## config.mk

```make
export PLATFORM = ihp-sg13g2
export DESIGN_NAME = mul_div_unit_flat
export DESIGN_NICKNAME = d
export VERILOG_FILES = /design/src/rtl/mul_div_if.sv /design/src/rtl/mul_div_unit.sv /design/src/flat_wrapper.sv
export SDC_FILE = /design/constraint.sdc
export NUM_CORES = 1
export LEC_CHECK = 0
export BUFFER_PORTS_ARGS = -buffer_cell sg13g2_buf_2
export CORE_UTILIZATION = 30
export DETAILED_ROUTE_END_ITERATION = 16
export GPL_TIMING_DRIVEN = 0
export PLACE_DENSITY = 0.49
export SYNTH_ARGS = -nofsm -noshare
export SYNTH_HDL_FRONTEND = slang
export SYNTH_SLANG_ARGS = --single-unit
```

## constraint.sdc

```tcl
create_clock -name clk -period 4.1 [get_ports clk]
set_clock_uncertainty 0.1 [all_clocks]
set_input_delay 1.23 -clock clk [delete_from_list [all_inputs] [get_ports clk]]
set_output_delay 1.23 -clock clk [all_outputs]
set_load 0.03 [all_outputs]
```

## src/rtl/mul_div_if.sv

```systemverilog
// Issue/result bundle between decode/controller and the iterative multiply/divide unit.
// The controller drives start/op/a/b and reads busy, done, div_zero, hi and lo.
interface mul_div_if #(parameter int WIDTH = 32);
    logic             start;
    logic [2:0]       op;
    logic [WIDTH-1:0] a;
    logic [WIDTH-1:0] b;
    logic             busy;
    logic             done;
    logic             div_zero;
    logic [WIDTH-1:0] hi;
    logic [WIDTH-1:0] lo;

    modport master (output start, op, a, b, input busy, done, div_zero, hi, lo);
    modport slave  (input start, op, a, b, output busy, done, div_zero, hi, lo);
endinterface

```

## src/rtl/mul_div_unit.sv

```systemverilog
// Radix-2 iterative MULT/MULTU/DIV/DIVU unit that owns HI/LO and also services MTHI/MTLO.
// Operands are reduced to magnitudes on issue; signs are reapplied in the single FIX cycle.
module mul_div_unit #(
    parameter int WIDTH = 32
) (
    input  logic     clk,
    input  logic     reset,
    mul_div_if.slave bus
);
    localparam int CW = $clog2(WIDTH + 1);

    typedef enum logic [1:0] {IDLE, RUN, FIX} state_t;

    state_t             state, state_nxt;
    logic [CW-1:0]      cnt;
    logic [WIDTH-1:0]   opd_b;      // multiplicand or divisor magnitude
    logic [WIDTH-1:0]   acc;        // product high half / partial remainder
    logic [WIDTH-1:0]   q;          // multiplier bits / dividend bits, becoming product low / quotient
    logic               is_div, neg_q, neg_r, dz;
    logic [WIDTH-1:0]   hi_q, lo_q;
    logic               done_q, dz_q;

    logic               accept, go, op_valid, signed_op, sa, sb;
    logic [WIDTH-1:0]   abs_a, abs_b;
    logic [WIDTH:0]     add_sum, sub_shift, sub_diff;
    logic [2*WIDTH-1:0] prod;
    logic [WIDTH-1:0]   res_hi, res_lo;

    // State register
    always_ff @(posedge clk) begin
        if (reset) state <= IDLE;
        else       state <= state_nxt;
    end

    // Next-state logic
    always_comb begin
        state_nxt = state;
        case (state)
            IDLE:    if (go) state_nxt = RUN;
            RUN:     if (cnt == CW'(1)) state_nxt = FIX;
            FIX:     state_nxt = IDLE;
            default: state_nxt = IDLE;
        endcase
    end

    // FSM outputs and issue decode
    always_comb begin
        bus.busy = (state != IDLE);
        accept   = bus.start && (state == IDLE);
        op_valid = (bus.op <= 3'b101);
        go       = accept && !bus.op[2];
    end

    // Operand conditioning: op[0]=0 selects the signed variants
    always_comb begin
        signed_op = !bus.op[0];
        sa        = signed_op && bus.a[WIDTH-1];
        sb        = signed_op && bus.b[WIDTH-1];
        abs_a     = sa ? -bus.a : bus.a;
        abs_b     = sb ? -bus.b : bus.b;
    end

    // One iteration step; the add/sub is WIDTH+1 wide so carry/borrow is kept
    always_comb begin
        add_sum   = {1'b0, acc} + (q[0] ? {1'b0, opd_b} : '0);
        sub_shift = {acc, q[WIDTH-1]};
        sub_diff  = sub_shift - {1'b0, opd_b};
        prod      = neg_q ? -{acc, q} : {acc, q};
        if (is_div) begin
            res_hi = neg_r ? -acc : acc;
            res_lo = dz ? '1 : (neg_q ? -q : q);
        end else begin
            res_hi = prod[2*WIDTH-1:WIDTH];
            res_lo = prod[WIDTH-1:0];
        end
    end

    always_ff @(posedge clk) begin
        if (reset) begin
            cnt    <= '0;
            opd_b  <= '0;
            acc    <= '0;
            q      <= '0;
            is_div <= 1'b0;
            neg_q  <= 1'b0;
            neg_r  <= 1'b0;
            dz     <= 1'b0;
            hi_q   <= '0;
            lo_q   <= '0;
            done_q <= 1'b0;
            dz_q   <= 1'b0;
        end else begin
            done_q <= 1'b0;
            if (accept && op_valid) dz_q <= 1'b0;
            if (accept && bus.op == 3'b100) hi_q <= bus.a;
            if (accept && bus.op == 3'b101) lo_q <= bus.a;
            if (go) begin
                is_div <= bus.op[1];
                neg_q  <= sa ^ sb;
                neg_r  <= sa;
                dz     <= bus.op[1] && (bus.b == '0);
                opd_b  <= abs_b;
                acc    <= '0;
                q      <= abs_a;
                cnt    <= CW'(WIDTH);
            end
            case (state)
                RUN: begin
                    cnt <= cnt - CW'(1);
                    if (is_div) begin
                        // Restoring: keep the difference only when it did not borrow
                        if (!sub_diff[WIDTH]) begin
                            acc <= sub_diff[WIDTH-1:0];
                            q   <= {q[WIDTH-2:0], 1'b1};
                        end else begin
                            acc <= sub_shift[WIDTH-1:0];
                            q   <= {q[WIDTH-2:0], 1'b0};
                        end
                    end else begin
                        acc <= add_sum[WIDTH:1];
                        q   <= {add_sum[0], q[WIDTH-1:1]};
                    end
                end
                FIX: begin
                    hi_q   <= res_hi;
                    lo_q   <= res_lo;
                    done_q <= 1'b1;
                    dz_q   <= dz;
                end
                default: ;
            endcase
        end
    end

    assign bus.hi       = hi_q;
    assign bus.lo       = lo_q;
    assign bus.done     = done_q;
    assign bus.div_zero = dz_q;
endmodule
```

## src/flat_wrapper.sv

```systemverilog
// flat-port wrapper written by rule: the top's interface ports become plain ports
module mul_div_unit_flat 
#(
    parameter int WIDTH = 32
)
  (clk, reset, bus_start, bus_op, bus_a, bus_b, bus_busy, bus_done, bus_div_zero, bus_hi, bus_lo);
  mul_div_if #(.WIDTH(WIDTH)) bus_i ();
  input  logic clk;
  input  logic reset;
  input wire logic [$bits(bus_i.start)-1:0] bus_start;
  input wire logic [$bits(bus_i.op)-1:0] bus_op;
  input wire logic [$bits(bus_i.a)-1:0] bus_a;
  input wire logic [$bits(bus_i.b)-1:0] bus_b;
  output wire logic [$bits(bus_i.busy)-1:0] bus_busy;
  output wire logic [$bits(bus_i.done)-1:0] bus_done;
  output wire logic [$bits(bus_i.div_zero)-1:0] bus_div_zero;
  output wire logic [$bits(bus_i.hi)-1:0] bus_hi;
  output wire logic [$bits(bus_i.lo)-1:0] bus_lo;
  assign bus_i.start = bus_start;
  assign bus_i.op = bus_op;
  assign bus_i.a = bus_a;
  assign bus_i.b = bus_b;
  assign bus_busy = bus_i.busy;
  assign bus_done = bus_i.done;
  assign bus_div_zero = bus_i.div_zero;
  assign bus_hi = bus_i.hi;
  assign bus_lo = bus_i.lo;
  mul_div_unit #(.WIDTH(WIDTH)) u_core (.clk(clk), .reset(reset), .bus(bus_i));
endmodule
```

==> summary.txt, run 1 <==
Run status
  – Outcome: complete, but fails checks
  – Failing checks: fanout limit

Clocking
  – Clock Latency Late Sink: between 0.3 and 0.4 ns
  – CTS tree: done
  – Root buffer cell: buf_16
  – Clock transition at the registers of the reported paths: 0.02 ns
  – H-Tree Depth: 5
  – Total clock sinks: ~170
  – Max Root-Sink Buffers: 3
  – Num CTS Buffers: 49

Worst setup path
  – Cell family with most CP delay: simple AND/OR/NAND/NOR gates
  – Crit Reg-Reg Endpoint: u_core.acc[7]
  – CP Max Fanout: 6
  – Most used cell, CP: buf_1
  – Worst reg-to-reg path cell count: 20
  – Critical Path AT: around 4.0 ns
  – CP Capture Type: register
  – CP required: 4.18 ns
  – Slowest cell on crit path: nor4_2
  – Crit path cell chain: buf_1 > or3_1 > buf_1 > nor4_2 > and4_1 > buf_1 > nand4_1 > buf_2 > or3_1 > buf_1 > nor3_1 > nor2b_1 > nand2b_1 > nor3_1 > nand2b_1 > or2_1 > buf_1 > or3_1 > or2_1 > nand2b_1 > nand3_1 > a21oi_1
  – Delay of the slowest cell on the worst path: roughly 0.22 ns
  – Reg-to-reg setup timing slack: approximately 0.31 ns
  – Reg-to-Reg Start: u_core.q[0]
  – WS Path Type: input port to register
  – Critical path buffer and inverter count: 6
  – Stages on the worst setup path: 22
  – Crit start category: input port

Global route
  – Initial antenna violation count: 0
  – First-pass GRT wire length: 137000 µm
  – Tot GR Track Use: between 10% and 20%
  – Largest net degree at the start of global routing: 17
  – Vias in the first global route: roughly 17k
  – GRT overflow: 0

Timing
  – Pins over their fanout limit: 1
  – Measured slew at the worst slew-check pin: about 0.53 ns
  – Hold WS: between 0.2 and 0.25 ns
  – Final hold viol count: 0
  – Final number of max-transition violations: 0
  – Final min period: between 3 and 4 ns
  – Slew headroom: between 70 and 80%
  – Final period util: a little over nine tenths
  – # setup viols final: 0
  – FMAX: ~250 MHz

Die
  – Initial Util: a little under a third
  – Chip height: about 340 µm
  – Die area: between 0.1 and 0.15 mm²
  – Row cnt: 81
  – CORE AREA: between 0.09 and 0.1 mm²
  – Well Taps: 0
  – I/O Pins: around 140
  – Die Wd: 343 µm

Routing
  – Antenna viol nets, final: 0
  – Via count: about 17k
  – DRT iter0 DRCs: around 1.4k
  – First-pass detailed-route iteration total: 5
  – DR top layer: Metal5
  – Final WL: between 90000 and 100000 µm
  – Mean routed wirelength per cell: about 35 µm
  – DR DRC count: 0
  – Vias per cell: approximately 6.3
  – Metal4 wire len: between 6000 and 7000 µm
  – Metal2 Routed Length: around 47000 µm
  – Wire length on Metal3: approximately 44000 µm

Place
  – Buffers on Ports: 111
  – GPL Wtd Cong: approximately 0.50
  – Post-detail-place hpwl: roughly 80000 µm

Yosys
  – Synth warnings: 1
  – Cell accounting for the most synthesized area: dfrbpq_1
  – Seq/Total Area, Yosys: between 20% and 30%
  – Synthesized area per cell: 12.6 µm²
  – Synth top area share: between 20% and 30%
  – Largest family of logic cells by synthesized area: simple AND/OR/NAND/NOR gates
  – Predominant post-synthesis flop cell: dfrbpq_1
  – Synth Instances: 2266
  – Synth cell count leaders: buf_1, nor2_1, o21ai_1
  – Mapped Area: 0.0285 mm²
  – Netlist cell types: 34
  – Simple-Gate Fraction of Synth Area: around a quarter
  – Xor/xnor cell area share of the yosys netlist: roughly 12%
  – Area contributors post-synth: dfrbpq_1, xnor2_1, buf_1, o21ai_1, nor2_1
  – Compound-Gate Fraction of Synth Area: 18.0%
  – Synth Register Bits: ~170
  – Most common cell in the netlist: buf_1
  – Mux contribution to synthesized area: 3.63%

Min path
  – Hold Crit Start: u_core.dz
  – Hold Path Depth: 2
  – HP Class: register to register
  – Hold worst-path end: u_core.dz

Cells and area
  – Number of fill cells: 6284
  – Ant. Diodes: 0
  – Layout cell share with drive strength beyond 1: under 10%
  – Area grow syn2layout: 20.8%
  – Nets@finish: 2837

Pwr
  – Net switching power figure: 1.31 mW
  – Sequential Power Share: approximately two fifths
  – Power Internal: around 4.4 mW
  – Switching Share: a little under a quarter
  – Combinational share of power: 14.9%
  – PwrDens: 167 mW/mm²
  – Clk pwr share: 43.1%
  – Static Leak: roughly 3900 nW
  – Worst IR Drop VDD: between 0.007 and 0.008 V
  – Tot Pwr: around 5.8 mW

Flow run
  – Total of max-cap violations: 0
==> cells in the final DEF, fill, tap and decap left out <==
cell type	Yosys	final
or3_1	9	9
buf_16	0	49
a22oi_1	73	73
or4_1	4	4
buf_2	16	140
and3_1	4	4
tiehi	1	174
nor3_2	2	4
nor2b_2	0	1
nor4_1	27	21
a21oi_2	1	2
nor2b_1	28	27
nor3_1	145	143
buf_4	7	11
nor2_2	1	2
xnor2_1	185	185
o21ai_1	225	225
a21o_1	30	30
a21oi_1	125	124
and2_1	28	28
nand4_1	24	24
nand3b_1	4	4
buf_1	283	431
and4_1	4	4
mux2_1	57	57
xor2_1	57	57
a221oi_1	53	53
buf_8	2	3
or2_1	34	34
nand2_1	204	204
nand3_1	41	41
nand2b_1	73	73
dfrbpq_1	174	174
nor2_1	245	244
nor4_2	4	10
inv_1	96	110
==> registers in the layout (all words and copies together) (netlist names) <==
signal / cells
u_core.state: 2
u_core.acc: 32
u_core.dz: 1
u_core.opd_b: 32
u_core.bus.div_zero: 1
u_core.is_div: 1
u_core.bus.lo: 32
u_core.bus.hi: 32
u_core.q: 32
u_core.cnt: 6
u_core.bus.done: 1
u_core.neg_q: 1
u_core.neg_r: 1
==> power by group through the flow <==
stage	logic [mW]	registers, mW	clock network (mW)
2_1_floorplan	0.534	2.45	0
3_3_place_gp	0.790	2.43	0
3_5_place_dp	0.837	2.44	0
4_1_cts	0.843	2.42	2.50
5_1_grt	0.940	2.42	2.59
6_report	0.858	2.42	2.48
==> per-stage QoR <==
stage | cell area, µm² | utilization, % | setup WS, ns | instances | TNS, ns
2_1_floorplan | 29800 | - | 0.259 | 2439 | 0
3_3_place_gp | 30800 | 32.7 | -0.722 | 2550 | -4.62
3_5_place_dp | 31900 | 33.8 | -0.815 | 2701 | -6.47
4_1_cts | 34200 | 36.4 | 0.0426 | 2767 | 0
5_1_grt | 34500 | 36.6 | -0.0398 | 2779 | -0.0512
6_report | 34500 | 36.6 | 0.170 | 2779 | 0
==> area by class of cell <==
class | count | area, µm² | area share, %
buffer | 308 | 2350 | 6.82
clock buffer | 49 | 2220 | 6.45
clock inverter | 14 | 76.2 | 0.221
inverter | 96 | 523 | 1.52
multi-input combinational | 1687 | 17200 | 50.0
sequential | 174 | 8520 | 24.7
tie | 174 | 1260 | 3.67
timing repair buffer | 277 | 2280 | 6.61
==> logic make-up after synthesis <==
kind of cell              count (synthesis)
and+or+nand+nor                         881
AOI/OAI and AO/OA                       507
buffers and inverters                   404
xor gates and xnor gates                242
DFF                                     174
muxes                                    57
other                                     1
==> metal layers <==
| metal | GRT usage (%) | vias up |
|---|---|---|
| Metal3 | 17.5 | 676 |
| Metal4 | 0.616 | 17 |
| Metal1 | - | 8574 |
| Metal5 | 0 | - |
| Metal2 | 25.2 | 8192 |
==> how the worst max path moves through the flow <==
stage | from | end
3_5_place_dp | bus_b[1] | u_core.opd_b[30]
6_report | bus_a[0] | u_core.q[31]
3_3_place_gp | bus_b[1] | u_core.opd_b[30]
4_1_cts | bus_a[1] | u_core.q[31]
2_1_floorplan | bus_a[1] | u_core.q[31]
5_1_grt | u_core.q[1] | u_core.bus.hi[30]
==> timing repair <==
item,4_1_cts,5_1_grt
setup buffers,3,12
resized for setup,6,16
setup endpoints to repair,27,42
hold buffers,0,0
pin swaps,2,14
==> worst reg2reg max path, delay by kind of cell (launching register included) <==
family / cells / stage delay [ns]
AO/OA/AOI/OAI: 3 / 0.31
XOR/XNOR: 1 / 0.13
flip-flops: 1 / 0.19
buffers and inverters: 16 / 2.94
(Power assumes the default switching activity.)
==> inputs of run 2 (changes only) <==
==> constraint.sdc (replaced) <==
create_clock -name clk -period 4.2 [get_ports clk]
set_clock_uncertainty 0.1 [all_clocks]
set_input_delay 1.26 -clock clk [delete_from_list [all_inputs] [get_ports clk]]
set_output_delay 1.26 -clock clk [all_outputs]
set_load 0.03 [all_outputs]
==> summary.txt, run 2 (synthesized netlist as in run 1, its figures left out) <==
Timing
  – Final number of max-transition violations: 0
  – Sum of negative setup slack: 0 ns
  – Final period util: a little over nine tenths
  – Setup ws final: approximately 0.20 ns
  – # setup viols final: 0
  – Hold WS: 0.213 ns
  – Measured slew at the worst slew-check pin: ~0.52 ns
  – Slew headroom: between 70% and 80%
  – Final min period: 4.00 ns
  – Pins over their fanout limit: 1
  – FMAX: 250 MHz
  – Final hold viol count: 0

Worst setup path
  – Delay of the slowest cell on the worst path: 0.23 ns
  – Crit start category: input port
  – WS Path Type: input port to register
  – Slowest cell on crit path: nor4_2
  – Crit path cell chain: buf_1 > or3_1 > buf_1 > nor4_2 > and4_1 > buf_1 > nand4_1 > or3_1 > buf_1 > nor3_1 > nor2b_1 > nand2b_1 > nor3_1 > nand2b_1 > or2_1 > buf_1 > or3_1 > or2_1 > nand2b_1 > nand3_1 > a21oi_1
  – Most used cell, CP: buf_1
  – CP Max Fanout: 5
  – CP required: roughly 4.3 ns
  – Critical Path AT: approximately 4 ns
  – CP Capture Type: register

Place
  – Post-DP Area: 0.0319 mm²
  – Pre-CTS setup slack: -0.745 ns
  – Buffers on Ports: approximately 110
  – Post-detail-place hpwl: between 70000 and 80000 µm
  – GPL Wtd Cong: approximately 0.5

Pwr
  – Static Leak: slightly below 4000 nW
  – Combinational share of power: 14.9%
  – Power Internal: roughly 4.3 mW
  – Worst IR Drop VDD: 0.00699 V
  – PwrDens: approximately 160 mW/mm²
  – Sequential Power Share: about two fifths
  – Clk pwr share: a little over two fifths
  – Tot Pwr: between 5 and 6 mW
  – Switching Share: 22.7%
  – Net switching power figure: roughly 1.3 mW

Run status
  – Outcome: complete, but fails checks
  – Failing checks: fanout limit

Clocking
  – Total clock sinks: between 150 and 200
  – H-Tree Depth: 5
  – CTS tree: done
  – Root buffer cell: buf_16
  – Max Root-Sink Buffers: 3
  – Clock Latency Late Sink: roughly 0.31 ns
  – Clock transition at the registers of the reported paths: roughly 0.02 ns
  – Num CTS Buffers: slightly below 50

Routing
  – Metal4 wire len: between 5000 and 6000 µm
  – DR DRC count: 0
  – Vias per cell: 6.25
  – Antenna viol nets, final: 0
  – Via count: around 17k
  – First-pass detailed-route iteration total: 5
  – Metal2 Routed Length: 47100 µm
  – DRT iter0 DRCs: ~1.4k
  – Final WL: roughly 97000 µm
  – Wire length on Metal3: 44200 µm
  – Mean routed wirelength per cell: approximately 35 µm

Die
  – Row cnt: 81
  – Chip height: around 340 µm
  – Die area: between 0.1 and 0.15 mm²
  – Die Wd: roughly 340 µm
  – Initial Util: between 30% and 40%
  – I/O Pins: ~140
  – CORE AREA: ~0.094 mm²
  – Well Taps: 0

Global route
  – First-pass GRT wire length: 137000 µm
  – GRT overflow: 0
  – Vias in the first global route: 16.9k
  – Tot GR Track Use: 10.6%
  – Largest net degree at the start of global routing: 17
  – Initial antenna violation count: 0

Cells and area
  – Ant. Diodes: 0
  – Nets@finish: between 2k and 3k
  – Commonest non-fill, non-tap cell in the layout: buf_1
  – Layout cell share with drive strength beyond 1: about 8%
  – Area grow syn2layout: 20.5%
  – Number of fill cells: 6282
  – Fin area: 0.0344 mm²
  – Most frequent cells in the layout: buf_1, nor2_1, o21ai_1, nand2_1, xnor2_1

Min path
  – HP Class: register to register

Flow run
  – Total of max-cap violations: 0
run 2: cell types whose count changed in the layout (fill, tap and decap cells not counted), sizes merged:
cell / delta
buf: -7
run 2: layout make-up:
type	instances	area [µm²]	share of cell area, %
Timing Repair Buffer	270	2220	6.45
Buffer	308	2350	6.83
Clock buffer	49	2220	6.47
Clock inverter	14	76.2	0.222
Sequential cell	174	8520	24.8
Multi-Input combinational cell	1687	17200	50.0
Tie cell	174	1260	3.67
Inverter	96	523	1.52
run 2: worst max-delay path: cells and delay by family:
family                 cells  cell delay [ns]
AND/OR/NAND/NOR           15             2.18
AO/OA/AOI/OAI              1             0.08
buffers and inverters      5             0.57
run 2: through the flow:
| stage | instances | utilization (%) |
|---|---|---|
| 4_1_cts | 2767 | 36.3 |
| 3_3_place_gp | 2550 | 32.7 |
| 6_report | 2772 | 36.5 |
| 3_5_place_dp | 2701 | 33.8 |
| 2_1_floorplan | 2439 | - |
| 5_1_grt | 2772 | 36.5 |
run 2: power by group through the flow:
stage | Clock [mW] | Combinational [mW] | Sequential, mW
final | 2.42 | 0.837 | 2.36
after global routing | 2.53 | 0.916 | 2.36
after CTS | 2.44 | 0.822 | 2.36
after detailed placement | 0 | 0.817 | 2.38
after global placement | 0 | 0.771 | 2.38
after floorplan | 0 | 0.521 | 2.39
run 2: what timing repair did:
action	4_1_cts	5_1_grt
hold buffers	0	0
endpoints found under the hold margin	0	0
setup buffers	3	5
pin swaps	2	7
setup endpoints to repair	13	41
resized for setup	3	14
run 2: final timing paths:
path / startpoint / endpoint / slack, ns / depth (start not counted)
worst min register to register: u_core.dz / u_core.dz / 0.21 / 2
worst max-delay path: bus_a[1] / u_core.q[31] / 0.20 / 21
worst min-delay path: u_core.dz / u_core.dz / 0.21 / 2
worst max register to register: u_core.acc[6] / u_core.acc[23] / 0.32 / 26
run 2: per-layer routing:
| metal | vias up | track usage, % | share of wire (%) |
|---|---|---|---|
| Metal4 | 10 | 0.616 | 5.8 |
| Metal3 | 630 | 17.5 | 46 |
| Metal5 | - | 0 | 0.11 |
| Metal2 | 8135 | 25.2 | 49 |
| Metal1 | 8559 | - | - |
==> inputs of run 3 (changes only) <==
--- a/config.mk
+++ b/config.mk
@@ -6,10 +6,13 @@
 export NUM_CORES = 1
 export LEC_CHECK = 0
 export BUFFER_PORTS_ARGS = -buffer_cell sg13g2_buf_2
+export CELL_PAD_IN_SITES_DETAIL_PLACEMENT = 0
+export CELL_PAD_IN_SITES_GLOBAL_PLACEMENT = 2
 export CORE_UTILIZATION = 30
+export CTS_BUF_LIST = sg13g2_buf_8
 export DETAILED_ROUTE_END_ITERATION = 16
 export GPL_TIMING_DRIVEN = 0
-export PLACE_DENSITY = 0.49
+export PLACE_DENSITY = 0.71
 export SYNTH_ARGS = -nofsm -noshare
 export SYNTH_HDL_FRONTEND = slang
 export SYNTH_SLANG_ARGS = --single-unit
==> summary.txt, run 3 (synthesized netlist as in run 1, its figures left out) <==
Run status
  – Outcome: complete, but fails checks
  – Failing checks: fanout limit

Clocking
  – Clock Latency Late Sink: roughly 0.35 ns
  – Max Root-Sink Buffers: 3
  – CTS tree: done
  – Clock transition at the registers of the reported paths: around 0.03 ns
  – Count of hold-fix buffers inserted at cts: 0
  – Num CTS Buffers: 49
  – Root buffer cell: buf_8
  – Total clock sinks: between 150 and 200
  – H-Tree Depth: 5

Place
  – Post-detail-place hpwl: approximately 83000 µm
  – GPL Wtd Cong: roughly 0.48
  – Buffers on Ports: roughly 110
  – Placed insts: about 2.7k

Worst setup path
  – Delay of the slowest cell on the worst path: around 0.23 ns
  – Slowest cell on crit path: and4_1
  – Most used cell, CP: buf_1
  – CP Launch Point: bus_a[0]
  – Cell family with most CP delay: simple AND/OR/NAND/NOR gates
  – Crit path cell chain: buf_1 > or3_1 > buf_1 > nor4_2 > and4_1 > buf_1 > nand4_1 > buf_2 > or3_1 > buf_1 > nor3_1 > nor2b_1 > nand2b_1 > nor3_1 > nand2b_1 > or2_1 > buf_1 > or3_1 > or2_1 > nand2b_1 > nand3_1 > a21oi_1
  – WS Path Type: input port to register
  – Critical Path AT: approximately 4.2 ns
  – CP required: approximately 4.3 ns
  – Crit start category: input port
  – Critical path buffer and inverter count: 6
  – CP Capture Type: register
  – CP Max Fanout: 6
  – Reg-to-Reg Start: u_core.q[0]

Cells and area
  – Ant. Diodes: 0
  – Area grow syn2layout: 16.8%
  – Number of fill cells: 6480
  – Final Non-Filler Cells: 2774
  – Nets@finish: 2832
  – Commonest non-fill, non-tap cell in the layout: buf_1
  – Layout cell share with drive strength beyond 1: 7.75%
  – Multi-input logic area: between 0.015 and 0.02 mm²
  – Storage cell area: roughly 0.0085 mm²
  – Most frequent cells in the layout: buf_1, nor2_1, o21ai_1, nand2_1, xnor2_1

Routing
  – First-pass detailed-route iteration total: 5
  – Mean routed wirelength per cell: between 30 and 40 µm
  – Metal2 Routed Length: a little over 50000 µm
  – Vias per cell: 6.27
  – Antenna viol nets, final: 0
  – Wire length on Metal3: about 44000 µm
  – Metal4 wire len: about 4600 µm
  – Via count: around 17k
  – DRT iter0 DRCs: approximately 1.3k
  – Final WL: 100000 µm
  – DR DRC count: 0

Global route
  – GRT overflow: 0
  – Initial antenna violation count: 1
  – First-pass GRT wire length: about 140000 µm
  – Tot GR Track Use: between 10% and 20%
  – Largest net degree at the start of global routing: 17
  – Vias in the first global route: ~17k

Die
  – Die Wd: 343 µm
  – Die area: between 0.1 and 0.15 mm²
  – I/O Pins: ~140
  – CORE AREA: between 0.09 and 0.1 mm²
  – Chip height: about 340 µm
  – Well Taps: 0
  – Initial Util: a little over 30%
  – Row cnt: 81

Timing
  – Measured slew at the worst slew-check pin: about 0.56 ns
  – Final hold viol count: 0
  – # setup viols final: 0
  – Final number of max-transition violations: 0
  – Pins over their fanout limit: 1
  – Hold WS: roughly 0.22 ns
  – Final period util: a little over nine tenths
  – Slew headroom: around 78%
  – Sum of negative setup slack: 0 ns
  – FMAX: ~250 MHz
  – Final min period: 4.06 ns

Min path
  – Hold Crit Start: u_core.cnt[2]
  – HP Class: register to register

Pwr
  – PwrDens: 140 mW/mm²
  – Static Leak: around 3900 nW
  – Tot Pwr: roughly 4.7 mW
  – Worst IR Drop VDD: around 0.0039 V

Flow run
  – Total of max-cap violations: 0
[run 3: final timing paths]
kind / to / slack (ns) / cells after the start
setup / recovery: u_core.q[31] / 0.14 / 22
hold / removal: u_core.cnt[2] / 0.22 / 2
setup reg to reg: u_core.acc[16] / 0.27 / 20
hold reg to reg: u_core.cnt[2] / 0.22 / 2
[run 3: area by class of cell]
class	instances	area share (%)
plain buffers	308	7.05
inverters	96	1.57
tie cells	174	3.79
repair buffers	272	6.69
flip-flops and latches	174	25.6
clock buffers	49	3.47
multi-input cells	1687	51.6
clock inverters	14	0.229
[run 3: worst reg2reg max path, stage delays in order, from the launching register on]
cell      delay (ns)
dfrbpq_1        0.19
buf_8           0.09
buf_1           0.12
buf_1           0.22
buf_1           0.19
buf_1           0.16
buf_1           0.23
buf_1           0.20
buf_1           0.24
buf_1           0.20
buf_1           0.26
buf_1           0.20
buf_2           0.22
buf_1           0.19
buf_2           0.22
buf_1           0.17
buf_2           0.21
a22oi_1         0.11
xor2_1          0.12
a22oi_1         0.10
o21ai_1         0.07
[run 3: report_power, final]
part | switching [mW] | internal (mW)
combinational | 0.540 | 0.298
clock | 0.586 | 0.866
sequential | 0.0182 | 2.34
total | 1.14 | 3.50
[run 3: timing repair]
| item | 4_1_cts | 5_1_grt |
|---|---|---|
| setup buffers | 2 | 8 |
| setup endpoints to repair | 12 | 36 |
| resized for setup | 4 | 11 |
| pin swaps | 1 | 8 |
| hold endpoints to repair | 0 | 0 |
[run 3: per-stage QoR]
stage,area [µm²],setup slack (ns),util [%]
after detailed placement,31900,-0.717,33.8
after CTS,33200,0.00824,35.2
after global placement,30800,-0.706,32.7
after floorplan,29800,0.329,-
final,33300,0.138,35.4
after global routing,33300,-0.00627,35.4
[run 3: per-layer routing]
layer	track usage [%]	share of wire (%)	vias up
Metal2	26.9	51	8242
Metal5	0	0.049	-
Metal1	-	-	8554
Metal3	17.7	44	590
Metal4	0.354	4.6	9
